==> src/rtl/register_write_arbiter_if.sv <==
// Bus between pipeline, scoreboard/arbiter and register file write port.
// Ports: ALU/load write handshakes, load issue, decode query, RF write.
interface register_write_arbiter_if #(
   parameter int AW = 5,
   parameter int DW = 32
);
   logic          alu_valid;
   logic [AW-1:0] alu_rd;
   logic [DW-1:0] alu_data;
   logic          alu_ready;
   logic          ld_valid;
   logic [AW-1:0] ld_rd;
   logic [DW-1:0] ld_data;
   logic          ld_ready;
   logic          issue_ld;
   logic [AW-1:0] issue_ld_rd;
   logic [AW-1:0] q_rs1;
   logic [AW-1:0] q_rs2;
   logic [AW-1:0] q_rd;
   logic          hazard;
   logic [AW:0]   pending_count;
   logic [AW-1:0] rd;
   logic          rd_write_enable;
   logic [DW-1:0] rd_data_in;

   modport master (
      output alu_valid, alu_rd, alu_data,
      output ld_valid, ld_rd, ld_data,
      output issue_ld, issue_ld_rd,
      output q_rs1, q_rs2, q_rd,
      input  alu_ready, ld_ready, hazard,
      input  pending_count,
      input  rd, rd_write_enable, rd_data_in
   );

   modport slave (
      input  alu_valid, alu_rd, alu_data,
      input  ld_valid, ld_rd, ld_data,
      input  issue_ld, issue_ld_rd,
      input  q_rs1, q_rs2, q_rd,
      output alu_ready, ld_ready, hazard,
      output pending_count,
      output rd, rd_write_enable, rd_data_in
   );
endinterface

==> src/rtl/register_write_arbiter.sv <==
// Arbitrates the RF write port between ALU and load return, with a
// load scoreboard for decode hazards. Ports: clk, rst_n, bus (slave).
module register_write_arbiter #(
   parameter int AddressBitWidth = 5,
   parameter int DataBitWidth    = 32,
   parameter int StarveLimit     = 3
) (
   input logic                     clk,
   input logic                     rst_n,
   register_write_arbiter_if.slave bus
);
   localparam int NReg = 2 ** AddressBitWidth;
   localparam int CW =
      (StarveLimit < 1) ? 1 : $clog2(StarveLimit + 1);
   localparam logic [CW-1:0] Lim = CW'(StarveLimit);

   logic [NReg-1:0]            r_pending;
   logic [NReg-1:0]            w_pend_nxt;
   logic [CW-1:0]              r_wait_cnt;
   logic [CW-1:0]              w_wait_nxt;
   logic [AddressBitWidth:0]   r_count;
   logic [AddressBitWidth:0]   w_count_nxt;
   logic                       w_force;
   logic                       w_alu_gnt;
   logic                       w_ld_gnt;
   logic [AddressBitWidth-1:0] w_rd;
   logic [DataBitWidth-1:0]    w_data;

   // Starved load overrides ALU priority for one cycle.
   assign w_force   = bus.ld_valid && (r_wait_cnt == Lim);
   assign w_ld_gnt  = rst_n && bus.ld_valid &&
                      (!bus.alu_valid || w_force);
   assign w_alu_gnt = rst_n && bus.alu_valid && !w_force;

   assign bus.alu_ready = !w_force;
   assign bus.ld_ready  = w_ld_gnt;

   always_comb begin
      w_rd   = '0;
      w_data = '0;
      unique case (1'b1)
         w_ld_gnt: begin
            w_rd   = bus.ld_rd;
            w_data = bus.ld_data;
         end
         w_alu_gnt: begin
            w_rd   = bus.alu_rd;
            w_data = bus.alu_data;
         end
         default: begin
            w_rd   = '0;
            w_data = '0;
         end
      endcase
   end

   assign bus.rd              = w_rd;
   assign bus.rd_data_in      = w_data;
   assign bus.rd_write_enable =
      (w_ld_gnt || w_alu_gnt) && (w_rd != '0);

   always_comb begin
      w_wait_nxt = r_wait_cnt;
      if (!bus.ld_valid || w_ld_gnt)
         w_wait_nxt = '0;
      else if (r_wait_cnt != Lim)
         w_wait_nxt = r_wait_cnt + 1'b1;
   end

   // Set after clear so a same-cycle reissue keeps the bit.
   always_comb begin
      w_pend_nxt = r_pending;
      if (w_ld_gnt)
         w_pend_nxt[bus.ld_rd] = 1'b0;
      if (bus.issue_ld)
         w_pend_nxt[bus.issue_ld_rd] = 1'b1;
      w_pend_nxt[0] = 1'b0;
   end

   always_comb begin
      w_count_nxt = '0;
      for (int i = 0; i < NReg; i++)
         w_count_nxt = w_count_nxt +
            {{AddressBitWidth{1'b0}}, w_pend_nxt[i]};
   end

   always_ff @(posedge clk or negedge rst_n) begin
      if (!rst_n) begin
         r_pending  <= '0;
         r_wait_cnt <= '0;
         r_count    <= '0;
      end else begin
         r_pending  <= w_pend_nxt;
         r_wait_cnt <= w_wait_nxt;
         r_count    <= w_count_nxt;
      end
   end

   assign bus.pending_count = r_count;
   assign bus.hazard = r_pending[bus.q_rs1] |
                       r_pending[bus.q_rs2] |
                       r_pending[bus.q_rd];

`ifndef SYNTHESIS
   always_ff @(posedge clk) begin
      if (w_ld_gnt && bus.ld_rd != '0 &&
          !r_pending[bus.ld_rd])
         $display("register_write_arbiter: warning, %s x%0d",
                  "load return without pending issue to",
                  bus.ld_rd);
   end
`endif
endmodule

==> src/flat_wrapper.sv <==
// flat-port wrapper written by rule: the top's interface ports become plain ports
module register_write_arbiter_flat 
#(
   parameter int AddressBitWidth = 5,
   parameter int DataBitWidth    = 32,
   parameter int StarveLimit     = 3
)
  (clk, rst_n, bus_alu_valid, bus_alu_rd, bus_alu_data, bus_ld_valid, bus_ld_rd, bus_ld_data, bus_issue_ld, bus_issue_ld_rd, bus_q_rs1, bus_q_rs2, bus_q_rd, bus_alu_ready, bus_ld_ready, bus_hazard, bus_pending_count, bus_rd, bus_rd_write_enable, bus_rd_data_in);
  register_write_arbiter_if #(.AW(5), .DW(32)) bus_i ();
  input logic clk;
  input logic rst_n;
  input wire logic [$bits(bus_i.alu_valid)-1:0] bus_alu_valid;
  input wire logic [$bits(bus_i.alu_rd)-1:0] bus_alu_rd;
  input wire logic [$bits(bus_i.alu_data)-1:0] bus_alu_data;
  input wire logic [$bits(bus_i.ld_valid)-1:0] bus_ld_valid;
  input wire logic [$bits(bus_i.ld_rd)-1:0] bus_ld_rd;
  input wire logic [$bits(bus_i.ld_data)-1:0] bus_ld_data;
  input wire logic [$bits(bus_i.issue_ld)-1:0] bus_issue_ld;
  input wire logic [$bits(bus_i.issue_ld_rd)-1:0] bus_issue_ld_rd;
  input wire logic [$bits(bus_i.q_rs1)-1:0] bus_q_rs1;
  input wire logic [$bits(bus_i.q_rs2)-1:0] bus_q_rs2;
  input wire logic [$bits(bus_i.q_rd)-1:0] bus_q_rd;
  output wire logic [$bits(bus_i.alu_ready)-1:0] bus_alu_ready;
  output wire logic [$bits(bus_i.ld_ready)-1:0] bus_ld_ready;
  output wire logic [$bits(bus_i.hazard)-1:0] bus_hazard;
  output wire logic [$bits(bus_i.pending_count)-1:0] bus_pending_count;
  output wire logic [$bits(bus_i.rd)-1:0] bus_rd;
  output wire logic [$bits(bus_i.rd_write_enable)-1:0] bus_rd_write_enable;
  output wire logic [$bits(bus_i.rd_data_in)-1:0] bus_rd_data_in;
  assign bus_i.alu_valid = bus_alu_valid;
  assign bus_i.alu_rd = bus_alu_rd;
  assign bus_i.alu_data = bus_alu_data;
  assign bus_i.ld_valid = bus_ld_valid;
  assign bus_i.ld_rd = bus_ld_rd;
  assign bus_i.ld_data = bus_ld_data;
  assign bus_i.issue_ld = bus_issue_ld;
  assign bus_i.issue_ld_rd = bus_issue_ld_rd;
  assign bus_i.q_rs1 = bus_q_rs1;
  assign bus_i.q_rs2 = bus_q_rs2;
  assign bus_i.q_rd = bus_q_rd;
  assign bus_alu_ready = bus_i.alu_ready;
  assign bus_ld_ready = bus_i.ld_ready;
  assign bus_hazard = bus_i.hazard;
  assign bus_pending_count = bus_i.pending_count;
  assign bus_rd = bus_i.rd;
  assign bus_rd_write_enable = bus_i.rd_write_enable;
  assign bus_rd_data_in = bus_i.rd_data_in;
  register_write_arbiter #(.AddressBitWidth(AddressBitWidth), .DataBitWidth(DataBitWidth), .StarveLimit(StarveLimit)) u_core (.clk(clk), .rst_n(rst_n), .bus(bus_i));
endmodule
==> config.mk <==
export PLATFORM = ihp-sg13g2
export DESIGN_NAME = register_write_arbiter_flat
export DESIGN_NICKNAME = d
export VERILOG_FILES = /design/src/rtl/register_write_arbiter_if.sv /design/src/rtl/register_write_arbiter.sv /design/src/flat_wrapper.sv
export SDC_FILE = /design/constraint.sdc
export NUM_CORES = 1
export LEC_CHECK = 0
export ABC_AREA = 1
export BUFFER_PORTS_ARGS = -buffer_cell sg13g2_buf_4
export CAP_MARGIN = 20
export CORE_MARGIN = 17
export CORE_UTILIZATION = 49
export DETAILED_ROUTE_END_ITERATION = 16
export PLACE_DENSITY = 0.86
export SYNTH_ARGS = -nofsm -noshare
export SYNTH_HDL_FRONTEND = slang
export SYNTH_SLANG_ARGS = --single-unit
==> constraint.sdc <==
create_clock -name clk -period 2.6 [get_ports clk]
set_input_delay 0.13 -clock clk [delete_from_list [all_inputs] [get_ports clk]]
set_output_delay 0.13 -clock clk [all_outputs]
set_load 0.02 [all_outputs]
After elaboration in Yosys (flattened, before gate mapping)
Cells that the tools add are included.

Bits in registers: 39. Input bits: 99. Output and inout bits: 47. Word-level logic and storage cells: 80.

Reduce and logical (&&, ||, !) cells: 16. Bitwise operators: 5. Add/subtract/negate cells: 31. Equality and inequality tests: 2. Mux-type cells: 16. Order comparisons: 7.

Operator list (count): 6-bit by 1-bit adder with 6-bit output (29); 32-bit 2-to-1 mux (2); 32-bit one-hot mux with 2 select lines (1); 32-bit AND (1); 32-bit NOT (1); 32-bit OR (1); 5-bit by 6-bit less-than comparator with 1-bit output (second input constant) (5); 1-bit binary-select mux with 5-bit select (3); 1-bit demux with 5-bit select (2); 5-bit by 1-bit greater-or-equal comparator with 1-bit output (second input constant) (2); 5-bit one-hot mux with 2 select lines (1); 1-bit logical AND (8); 1-bit 2-to-1 mux (5); 5-bit nonzero test (1); 2-bit 2-to-1 mux (2); 1-bit logical NOT (3); 1-bit logical OR (3); 1-bit by 1-bit adder with 2-bit output (1); 2-bit by 1-bit adder with 2-bit output (second input constant) (1); 2-bit equality test (second input constant) (1); 2-bit inequality test (second input constant) (1); 1-bit OR (2); 2-bit nonzero test (1).

Logic depth before layout (Yosys ltp)
Gate-level depths: netlist (run 1).

Word-level depth: 39. Gate-level depth with buffers: 36.

Least setup slack after synthesis (run 1)
No wires, ideal clock.

Kind: register -> register. From: register u_core.r_wait_cnt[0]. To: register u_core.r_count[4], in the netlist u_core.bus.pending_count[4]. Data arrival time: 2.727 ns. Cell stages (with the launch flop): 25. Setup slack: -0.244 ns. Required time: 2.483 ns. Clock period less this slack: 2.844 ns. Buffers on the path: 1. Library setup time: 0.117 ns. Path through: dfrbpq_1 -> nand3_1 -> a21oi_2 -> nand3_1 -> buf_4 -> o21ai_1 -> o21ai_1 -> xnor2_1 -> xor2_1 -> xnor2_1 -> xnor2_1 -> xnor2_1 -> xnor2_1 -> nand3_1 -> nand3_1 -> nand3_1 -> nand2_2 -> nand2_1 -> nand3_1 -> nand3_1 -> o21ai_1 -> nand2_2 -> nand2_2 -> nand2_1 -> nand2_1.

Elaborated cells between the ends (all ways): 37.

RTL lines: start: declaration (line register_write_arbiter.sv:19) `logic [CW-1:0] r_wait_cnt;`; start signal: assignment (line register_write_arbiter.sv:94) `r_wait_cnt <= w_wait_nxt;`; 2-bit equality test * (line register_write_arbiter.sv:30) `assign w_force = bus.ld_valid && (r_wait_cnt == Lim);`; 1-bit logical AND * (line register_write_arbiter.sv:30); 1-bit logical OR * (line register_write_arbiter.sv:32) `(!bus.alu_valid || w_force);`; 1-bit logical AND * (line register_write_arbiter.sv:31) `assign w_ld_gnt = rst_n && bus.ld_valid &&`; 32-bit 2-to-1 mux * (line register_write_arbiter.sv:73) `if (w_ld_gnt)`; 32-bit OR (no source line); 32-bit 2-to-1 mux * (line register_write_arbiter.sv:75) `if (bus.issue_ld)`; via u_core.w_pend_nxt[19] (line register_write_arbiter.sv:18) `logic [NReg-1:0] w_pend_nxt;`; 6-bit by 1-bit adder with 6-bit output * (13 in a row) (line register_write_arbiter.sv:83) `w_count_nxt = w_count_nxt +`; via u_core.w_count_nxt[4] (line register_write_arbiter.sv:22) `logic [AddressBitWidth:0] w_count_nxt;`; end signal: assignment (line register_write_arbiter.sv:95) `r_count <= w_count_nxt;`; end: declaration (line register_write_arbiter.sv:21) `logic [AddressBitWidth:0] r_count;`.

The timed path passes the listed nets; every way through them passes the cells marked *. A chain may end at the register's enable or synchronous reset.

Worst setup path after layout (run 1)
From: register u_core.r_wait_cnt[1]. To: register u_core.r_count[3], in the netlist u_core.bus.pending_count[3].

Cells in the longest elaborated chain, start to end: 37.

Ends and longest elaborated chain (line): 2-bit equality test * (register_write_arbiter.sv:30); 1-bit logical AND * (register_write_arbiter.sv:30); 1-bit logical OR * (register_write_arbiter.sv:32); 1-bit logical AND * (register_write_arbiter.sv:31); 32-bit 2-to-1 mux * (register_write_arbiter.sv:73); 32-bit OR (no source line); 32-bit 2-to-1 mux * (register_write_arbiter.sv:75); via u_core.w_pend_nxt[1] (register_write_arbiter.sv:18); 1-bit by 1-bit adder with 2-bit output * (register_write_arbiter.sv:83); 6-bit by 1-bit adder with 6-bit output * (29 in a row) (register_write_arbiter.sv:83); via u_core.w_count_nxt[3] (register_write_arbiter.sv:22).

Marked as above.

==> results_dict.tcl, run 1 <==
set metrics [dict create \
    run_status "complete, but fails checks" \
    violations "setup timing" \
    postSynthCellCount 706 \
    synth.largest_area_cell "sg13g2_dfrbpq_1" \
    fin_skew_ps 8.44 \
    hold_path.class "primary input to flop" \
    hold_buffers 0 \
    worst_hold_startpoint "bus_ld_valid" \
    share_of_cells_above_drive_strength_1_pct 20.8 \
    final-hold-violation-count 0 \
    final_antenna_net_count 0 \
    synthesis.area_um2 7490 \
    synth_cell_types 29 \
    vias_per_cell 6.11 \
    routed-via-count 6314 \
    p_seq_share_pct 21.7 \
    power_per_cell_area_nw_per_um2 490 \
    crit_type "flop to flop" \
    switching_power_uw 2500 \
    die-width_um 158 \
    synth_seq_area_share_pct 24.9 \
    clkSlewWorstSetupHoldPaths_ps 50 \
    cts_tree "built" \
    cp.required_ps 2720 \
    critical-path-slowest-cell "sg13g2_nand3_1" \
    global_route.usage.metal2_pct 38.2 \
    critical_path.reg2reg.endpoint "u_core.bus.pending_count[3]" \
    synth-compound-area-share_pct 25.4 \
    cp_data_arrival_time_ps 3270 \
    top_usage_layer "Metal2" \
    port_buffers 144 \
    clock_tree.root_cell "sg13g2_buf_4" \
    end_kind "flop" \
    fanout_violations 0 \
    commonest_register_cell_after_synthesis "sg13g2_dfrbpq_1" \
    category_of_the_worst_setup_path_launch_point "flop" \
    dp_hpwl_mm 20.5 \
    antenna_found_initial 0 \
    detail_route.drc_violations 0 \
    timing.max_cap.violations 0 \
    timing_max_transition_violations_final 0 \
    dp_slack_ps -433 \
    cts_buffers 9 \
    reg2reg_slack_ps -550 \
    setup_repair_after_global_routing_missed_its_margin "yes" \
    synth_area_per_cell_um2 10.6 \
    internal_power_uw 2920 \
    period_minus_slack_ps 3150 \
    gr-usage-metal3_pct 15.7 \
    muxShareOfSynthArea_pct 0 \
    yosys.area_share.simple_pct 30.2 \
    routed_wirelength_mm 25.2 \
    max_freq_ghz 0.317 \
    worst_slew_margin_rel_pct 88.8 \
    synth-xor-area-share_pct 6.01 \
    clk_path_buf_depth 2 \
    die_y_um 158 \
    synth.net_count 805 \
    p_sw_share_pct 46.2 \
    gp_congestion 0.560 \
    insertedDiodeCount 0 \
    taps 0 \
    dr.first_iter.drc_count 554 \
    worst_r2r_path_depth 31 \
    global_route.usage.metal4_pct 2.45 \
    tightestPinTransition_ps 280 \
    crit-reg2reg-launch "u_core.r_wait_cnt[1]" \
    grt.total_usage_pct 13.4 \
    grt_pass1_wl_mm 37.9 \
    grt_pass1_vias 5694 \
    critical_path.most_common_cell "sg13g2_nand3_1" \
    area_growth_pct 47.7 \
    mostFrequentLayoutCells "188 x sg13g2_buf_1, 157 x sg13g2_buf_4, 138 x sg13g2_inv_1" \
    floorplan.core_area_um2 14900 \
    static-leakage-power_uw 0.328 \
    boundaryPins 146 \
    min_period_over_period_pct 121 \
    combinationalPowerShare_pct 72.8 \
    dieArea_um2 24800 \
    finalPower_uw 5420 \
    worst-path-max-fanout 3 \
    numClockSinks 38 \
    hold_slack_ps 197 \
    first_pass_iters 4 \
    worst_slack_ps -550 \
    grt_max_degree 9 \
    main_combinational_cell_family_by_area_after_synthesis "simple AND/OR/NAND/NOR gates" \
    min_delay_worst_endpoint "u_core.r_wait_cnt[0]" \
    wire_per_inst_um 24.3 \
    synth.top_cells.by_area "sg13g2_dfrbpq_1 25%, sg13g2_o21ai_1 13%, sg13g2_nand2_1 11%" \
    std_cell_rows 32 \
    synth_seq_cells 38 \
    floorplan.initialDensity_pct 50.4 \
    synthesis.yosys.warnings 1 \
    overflow 0 \
    clk-insertion-delay-late_ps 230 \
    setup_viol 5 \
    ctsHtreeMaxLevel 3 \
    area_share_of_the_largest_cell_type_after_synthesis_pct 24.9 \
    mostFrequentLayoutCell "sg13g2_buf_1" \
    share_clk_of_total_power_pct 5.5 \
    max_stage_delay_ps 190 \
    worst_ir_drop_vdd_v 0.0327 \
    totalNegativeSetupSlack_ps -2680 \
    min_delay_path_depth 4 \
    fin_nets 1128 \
]
[area by class of cell]
type	count	area, µm²
Timing Repair Buffer	339	3550
Multi-Input combinational cell	501	4700
Inverter	139	762
Fill cell	673	3800
Clock inverter	2	10.9
Sequential cell	38	1860
Tie cell	1	7.26
Clock buffer	14	167
[routing by layer]
metal	wire (µm)	share of wire [%]
Metal2	13300	53
Metal3	8290	33
Metal4	3510	14
Metal5	70	0.28
[power groups by stage]
stage               Sequential (µW)  Combinational, µW  Clock, µW
detailed placement             1180               3470          0
global placement               1170               3250          0
CTS                            1170               3720        296
finish                         1170               3940        298
global route                   1190               4370        324
floorplan                      1150               2370          0
[what timing repair did]
action / 4_1_cts / 5_1_grt
setup buffers: 25 / 11
gates resized for setup: 18 / 9
pin swaps: 18 / 20
endpoints found under the setup margin: 5 / 5
[sequential cells by signal (all words and copies together) (netlist names)]
name	count
u_core.r_pending	31
u_core.bus.pending_count	5
u_core.r_wait_cnt	2
[critical path: cells and delay by family (launching register included)]
| family | cells | cell delay (ps) |
|---|---|---|
| buffers and inverters | 3 | 300 |
| and+or+nand+nor | 27 | 2390 |
| DFF | 1 | 180 |
| AOI/OAI and AO/OA | 1 | 170 |
[cells in the mapped netlist (all sizes together) (4+ instances only)]
library cell,number
dfrbpq,38
and2,4
nor3,32
nand3,63
buf,27
xor2,10
a21o,4
a22oi,17
inv,139
nor2,19
nor2b,6
xnor2,21
nand2,131
nand2b,8
a21oi,69
o21ai,109
[metrics by stage]
stage	instance area [µm²]	util, %	cells
after floorplan	7490	-	706
after global placement	10500	70.7	982
after detailed placement	10500	70.7	982
after CTS	11000	73.7	1023
after global routing	11100	74.4	1034
final	11100	74.4	1034
[cells by family (layout without fill, tap and decap cells)]
kind of cell,after synthesis,after routing
buf+inv,166,494
other cells,1,1
flops,38,38
xor+xnor,31,31
simple gates,268,268
compound gates,202,202
[worst max path at each step]
stage / end / slack, ps / startpoint
4_1_cts: u_core.bus.pending_count[2] / -340 / u_core.r_wait_cnt[0]
3_5_place_dp: u_core.bus.pending_count[4] / -430 / bus_ld_valid
6_report: u_core.bus.pending_count[3] / -550 / u_core.r_wait_cnt[1]
5_1_grt: u_core.bus.pending_count[4] / -830 / u_core.r_wait_cnt[1]
3_3_place_gp: u_core.bus.pending_count[3] / -190 / bus_ld_valid
2_1_floorplan: u_core.bus.pending_count[4] / -240 / u_core.r_wait_cnt[1]
(Power assumes the default switching activity.)
==> inputs of run 2 (changes only) <==
CORE_UTILIZATION = 55   (was 49)
PLACE_DENSITY = 0.91   (was 0.86)
clock period = 3 ns   (was 2.6 ns; I/O delays follow)
==> run 2 against run 1 <==
Effect of this change: the flow still finishes with violations (setup timing); utilization grew 3.6 points; combinational power shrank 18%; hold slack lost 35 ps; final area shrank 7.2%; largest power group unchanged; highest routed layer unchanged; first-iteration DRC count grew 19%; sequential power shrank 14%; sequential share of layout area grew 1.3 points; register-to-register slack gained 250 ps; die area shrank 8.6%; non-clock buffer count shrank 102; via count shrank 4.5%; total power shrank 18%.
==> results_dict.tcl, run 2 (synthesis results as in run 1) <==
set metrics [dict create \
    run_status "complete, but fails checks" \
    violations "setup timing" \
    clkSlewWorstSetupHoldPaths_ps 40 \
    hold_buffers 0 \
    end_kind "flop" \
    routed-via-count 6027 \
    dieArea_um2 22700 \
    cp.required_ps 3110 \
    first_pass_iters 5 \
    number_of_flip_flops_under_the_largest_register_name 31 \
    min_delay_path_depth 3 \
    fanout_violations 0 \
    floorplan.initialDensity_pct 56.9 \
    switching_power_uw 2090 \
    die-width_um 151 \
    insertedDiodeCount 0 \
    mostFrequentLayoutCell "sg13g2_buf_4" \
    multi_input_comb_area_um2 4710 \
    overflow 0 \
    setup_viol 5 \
    hold_path.class "primary input to flop" \
    clk_path_buf_depth 2 \
    metal3_length_mm 8.32 \
    p_sw_share_pct 46.9 \
    power_per_cell_area_nw_per_um2 434 \
    fin_nets 1026 \
    p_seq_share_pct 22.7 \
    combined_flip_flop_and_latch_cell_area_um2 1870 \
    clk-insertion-delay-late_ps 230 \
    routed_wirelength_mm 24.3 \
    worst_slew_margin_rel_pct 87.5 \
    cts_buffers 9 \
    dp_hpwl_mm 19.2 \
    tightestPinTransition_ps 313 \
    grt.total_usage_pct 14.0 \
    dr.first_iter.drc_count 658 \
    grt_pass1_wl_mm 35.8 \
    boundaryPins 146 \
    share_of_cells_above_drive_strength_1_pct 22.8 \
    timing_max_transition_violations_final 0 \
    share_clk_of_total_power_pct 5.0 \
    worst_r2r_path_depth 25 \
    worst_slack_ps -299 \
    ctsHtreeMaxLevel 3 \
    top_register "u_core.r_pending" \
    floorplan.core_area_um2 13200 \
    internal_power_uw 2370 \
    wl_metal4_mm 3.14 \
    wire_per_inst_um 26.2 \
    crit_type "flop to flop" \
    static-leakage-power_uw 0.265 \
    timing.max_cap.violations 0 \
    std_cell_rows 30 \
    grt_pass1_vias 5254 \
    final_antenna_net_count 0 \
    cp_data_arrival_time_ps 3410 \
    worst-path-max-fanout 5 \
    numClockSinks 38 \
    antenna_found_initial 0 \
    clock_tree.root_cell "sg13g2_buf_4" \
    area_growth_pct 37.2 \
    detail_route.wirelength.metal2_mm 12.5 \
    setup_repair_after_global_routing_missed_its_margin "yes" \
    dp_slack_ps -128 \
    fin_skew_ps 8.88 \
    gp_congestion 0.599 \
    final-hold-violation-count 0 \
    hold_slack_ps 162 \
    period_minus_slack_ps 3300 \
    mostFrequentLayoutCells "155 x sg13g2_buf_4, 138 x sg13g2_inv_1, 109 x sg13g2_o21ai_1" \
    grt_max_degree 9 \
    vias_per_cell 6.50 \
    combinationalPowerShare_pct 72.2 \
    cts_tree "built" \
    port_buffers 144 \
    min_period_over_period_pct 110 \
    die_y_um 151 \
    taps 0 \
    detail_route.drc_violations 0 \
    worst_ir_drop_vdd_v 0.0136 \
    n_fill_cell 577 \
    category_of_the_worst_setup_path_launch_point "flop" \
    max_freq_ghz 0.303 \
]
[run 2: cell types whose count changed in the layout (fill, tap and decap cells not counted), sizes merged]
cell  before  now
buf      353  246
[run 2: power groups by stage]
stage | Sequential (µW) | Clock [µW] | Combinational (µW)
2_1_floorplan | 998 | 0 | 2060
3_3_place_gp | 1010 | 0 | 2500
3_5_place_dp | 1010 | 0 | 2640
4_1_cts | 1010 | 223 | 2850
5_1_grt | 1020 | 246 | 3570
6_report | 1010 | 225 | 3220
[run 2: critical path, cell delays in order, from the launching register on]
cell,delay (ps)
sg13g2_dfrbpq_2,190
sg13g2_nand3_1,140
sg13g2_a21oi_2,140
sg13g2_nand3_1,120
sg13g2_buf_4,120
sg13g2_o21ai_1,100
sg13g2_o21ai_1,130
sg13g2_xnor2_1,140
sg13g2_xor2_1,220
sg13g2_xnor2_1,220
sg13g2_xnor2_1,180
sg13g2_xnor2_1,150
sg13g2_xnor2_1,130
sg13g2_inv_1,80
sg13g2_nand3_1,150
sg13g2_nand3_1,100
sg13g2_nand3_1,160
sg13g2_nand2_2,90
sg13g2_nand2_2,70
sg13g2_buf_1,80
sg13g2_a21oi_1,70
sg13g2_inv_1,60
sg13g2_nor2_2,70
sg13g2_o21ai_1,100
sg13g2_buf_1,90
sg13g2_xor2_1,100
[run 2: what timing repair did]
item                       4_1_cts  5_1_grt
hold endpoints to repair         0        0
pin swaps                       28       37
resized for setup               12       19
setup buffers                   41       18
setup endpoints to repair        3        5
[run 2: final cells by class]
cell class | count | area share, %
tie | 1 | 0.0706
clock buffer | 9 | 1.27
inverter | 139 | 7.42
multi-input combinational | 501 | 45.9
timing repair buffer | 237 | 27.1
sequential | 38 | 18.2
clock inverter | 2 | 0.106
[run 2: metal layers]
layer | up-vias | part of all wire [%] | GRT usage [%]
Metal5 | - | 1.3 | 0.256
Metal4 | 40 | 13 | 1.98
Metal3 | 560 | 34 | 16.9
Metal2 | 2654 | 52 | 39.7
Metal1 | 2773 | - | -
[run 2: worst paths after layout]
check	endpoint	slack [ps]	startpoint
setup reg to reg	u_core.bus.pending_count[2]	-300	u_core.r_wait_cnt[0]
hold reg to reg	u_core.r_pending[31]	370	u_core.r_pending[31]
setup / recovery	u_core.bus.pending_count[2]	-300	u_core.r_wait_cnt[0]
max in group asynchronous	u_core.r_pending[12]	2010	rst_n
min in group asynchronous	u_core.r_pending[31]	300	rst_n
hold / removal	u_core.r_wait_cnt[1]	160	bus_ld_valid
[run 2: through the flow]
step	utilization, %	cells	cell area [µm²]	total power [µW]	TNS [ps]
after floorplan	-	706	7490	3060	0
after global placement	73.1	862	9630	3510	0
after detailed placement	73.1	862	9630	3650	-297
after CTS	76.8	914	10100	4080	-45.4
after global routing	78.0	927	10300	4830	-2340
final	78.0	927	10300	4460	-1300
==> inputs of run 3 (changes only) <==
CELL_PAD_IN_SITES_DETAIL_PLACEMENT = 2   (was not set)
CELL_PAD_IN_SITES_GLOBAL_PLACEMENT = 2   (was not set)
CORE_UTILIZATION = 30   (was 55)
PLACE_DENSITY = 0.9   (was 0.91)
==> run 3 against run 2 <==
Effect of this change: the flow still finishes with violations (setup timing); maximum frequency up 0.29%; clock power increased by 64%; largest cell class unchanged; clock skew shrank 2.8 ps; critical path type unchanged; final area rose by 0.74%.
==> results_dict.tcl, run 3 (synthesis results as in run 1) <==
set metrics [dict create \
    reg2reg_slack_ps -290 \
    floorplan.core_area_um2 24400 \
    die-width_um 192 \
    clk_path_buf_depth 2 \
    crit-reg2reg-launch "u_core.r_wait_cnt[1]" \
    gr-usage-metal3_pct 12.8 \
    fanout_violations 0 \
    end_kind "flop" \
    metal3_length_mm 10.2 \
    clkSlewWorstSetupHoldPaths_ps 30 \
    detail_route.drc_violations 0 \
    internal_power_uw 2440 \
    worst-path-max-fanout 5 \
    layout.core_utilization_pct 42.4 \
    final_cell_area_um2 10300 \
    power_per_cell_area_nw_per_um2 450 \
    port_buffers 144 \
    top_register "u_core.r_pending" \
    antenna_found_initial 0 \
    cp_data_arrival_time_ps 3350 \
    top_usage_layer "Metal2" \
    cts_buffers 9 \
    run_status "complete, but fails checks" \
    std_cell_rows 41 \
    timing_max_transition_violations_final 0 \
    dieArea_um2 36900 \
    overflow 0 \
    worst_hold_startpoint "bus_ld_valid" \
    final-hold-violation-count 0 \
    number_of_flip_flops_under_the_largest_register_name 31 \
    switching_power_uw 2220 \
    fin_nets 1021 \
    taps 0 \
    tightestPinTransition_ps 323 \
    timing.max_cap.violations 0 \
    ctsHtreeMaxLevel 3 \
    numClockSinks 38 \
    cp.required_ps 3060 \
    area_growth_pct 38.2 \
    min_period_over_period_pct 110 \
    first_pass_iters 5 \
    insertedDiodeCount 0 \
    floorplan.initialDensity_pct 30.7 \
    clock_tree.root_cell "sg13g2_buf_8" \
    detail_route.wirelength.metal2_mm 18.4 \
    category_of_the_worst_setup_path_launch_point "flop" \
    p_sw_share_pct 47.6 \
    worst_slack_ps -290 \
    worst_ir_drop_vdd_v 0.0102 \
    grt.total_usage_pct 10.5 \
    cts_tree "built" \
    routed_wirelength_mm 30.1 \
    fin_skew_ps 6.10 \
    totalNegativeSetupSlack_ps -1140 \
    share_clk_of_total_power_pct 7.9 \
    setup_viol 5 \
    clk-insertion-delay-late_ps 180 \
    final_antenna_net_count 0 \
    crit_type "flop to flop" \
    routed-via-count 5677 \
    vias_per_cell 6.16 \
    max_freq_ghz 0.304 \
    violations "setup timing" \
    combinationalPowerShare_pct 69.9 \
    hold_path.class "primary input to flop" \
    dp_hpwl_mm 24.4 \
    grt_pass1_vias 5735 \
    wire_per_inst_um 32.6 \
    gp_congestion 0.524 \
    hold_slack_ps 201 \
    dr.first_iter.drc_count 345 \
    setup_repair_after_global_routing_missed_its_margin "yes" \
    mostFrequentLayoutCell "sg13g2_buf_4" \
    global_route.usage.metal2_pct 30.8 \
    grt_pass1_wl_mm 43.5 \
    die_y_um 192 \
    boundaryPins 146 \
    wl_metal4_mm 1.45 \
    static-leakage-power_uw 0.916 \
    period_minus_slack_ps 3290 \
    hold_buffers 0 \
    global_route.usage.metal4_pct 0.653 \
    share_of_cells_above_drive_strength_1_pct 23.2 \
    placed_cells_incl_taps 871 \
    worst_slew_margin_rel_pct 87.1 \
    grt_max_degree 9 \
    place_area_um2 9690 \
    startpoint "u_core.r_wait_cnt[1]" \
    p_seq_share_pct 22.2 \
    mostFrequentLayoutCells "147 x sg13g2_buf_4, 137 x sg13g2_inv_1, 109 x sg13g2_o21ai_1" \
    final-instance-count-excl-fill 922 \
]
## run 3: changes by cell type in the layout (fill, tap and decap cells not counted), sizes merged
cell  delta
buf      -5
## run 3: power groups by stage
stage                     clock network (µW)  logic [µW]  registers, µW
after floorplan                            0        2060            998
final                                    369        3260           1030
after global placement                     0        2560           1030
after CTS                                364        3040           1030
after global routing                     389        3600           1040
after detailed placement                   0        2810           1030
## run 3: critical path, stage by stage (launching register included)
cell	delay (ps)
sg13g2_dfrbpq_2	190
sg13g2_nand3_1	140
sg13g2_a21oi_2	160
sg13g2_nand3_1	100
sg13g2_buf_2	110
sg13g2_o21ai_1	100
sg13g2_o21ai_1	140
sg13g2_xnor2_1	160
sg13g2_xor2_1	200
sg13g2_xnor2_1	170
sg13g2_xnor2_1	160
sg13g2_xnor2_1	150
sg13g2_xnor2_1	140
sg13g2_inv_1	80
sg13g2_nand3_1	180
sg13g2_nand3_1	120
sg13g2_nand3_1	190
sg13g2_nand2_2	80
sg13g2_nand2_2	70
sg13g2_nand3_1	80
sg13g2_nand3_1	100
sg13g2_o21ai_1	150
sg13g2_nand2_2	90
sg13g2_nand2_2	40
sg13g2_nand2_1	50
sg13g2_nand2_1	40
## run 3: per-stage QoR
step | worst slack (ps) | total power (µW)
after CTS | -145 | 4430
after global placement | 45.0 | 3590
final | -290 | 4660
after global routing | -531 | 5030
after detailed placement | -347 | 3850
after floorplan | 156 | 3060
## run 3: path summary, 6_finish.rpt
| path | to | cells past startpoint |
|---|---|---|
| max | u_core.bus.pending_count[4] | 25 |
| max in group asynchronous | u_core.r_pending[11] | 4 |
| min reg2reg | u_core.r_wait_cnt[0] | 2 |
| min in group asynchronous | u_core.r_pending[31] | 2 |
| max reg2reg | u_core.bus.pending_count[4] | 25 |
| min | u_core.r_wait_cnt[0] | 3 |
## run 3: area by class of cell
| class | instances | area (µm²) |
|---|---|---|
| clock buffers | 9 | 212 |
| clock inverters | 2 | 10.9 |
| fillers | 1794 | 14100 |
| inverters | 139 | 764 |
| multi-input cells | 501 | 4720 |
| flip-flops and latches | 38 | 1870 |
| tie cells | 1 | 7.26 |
| repair buffers | 232 | 2770 |
## run 3: timing repair
| item | CTS | global route |
|---|---|---|
| resized for setup | 19 | 14 |
| pin swaps | 23 | 31 |
| setup buffers | 23 | 20 |
| endpoints found under the setup margin | 5 | 5 |
## run 3: layer usage
metal,share of wire [%],vias up
Metal5,0,-
Metal4,4.8,0
Metal3,34,186
Metal2,61,2722
Metal1,-,2769
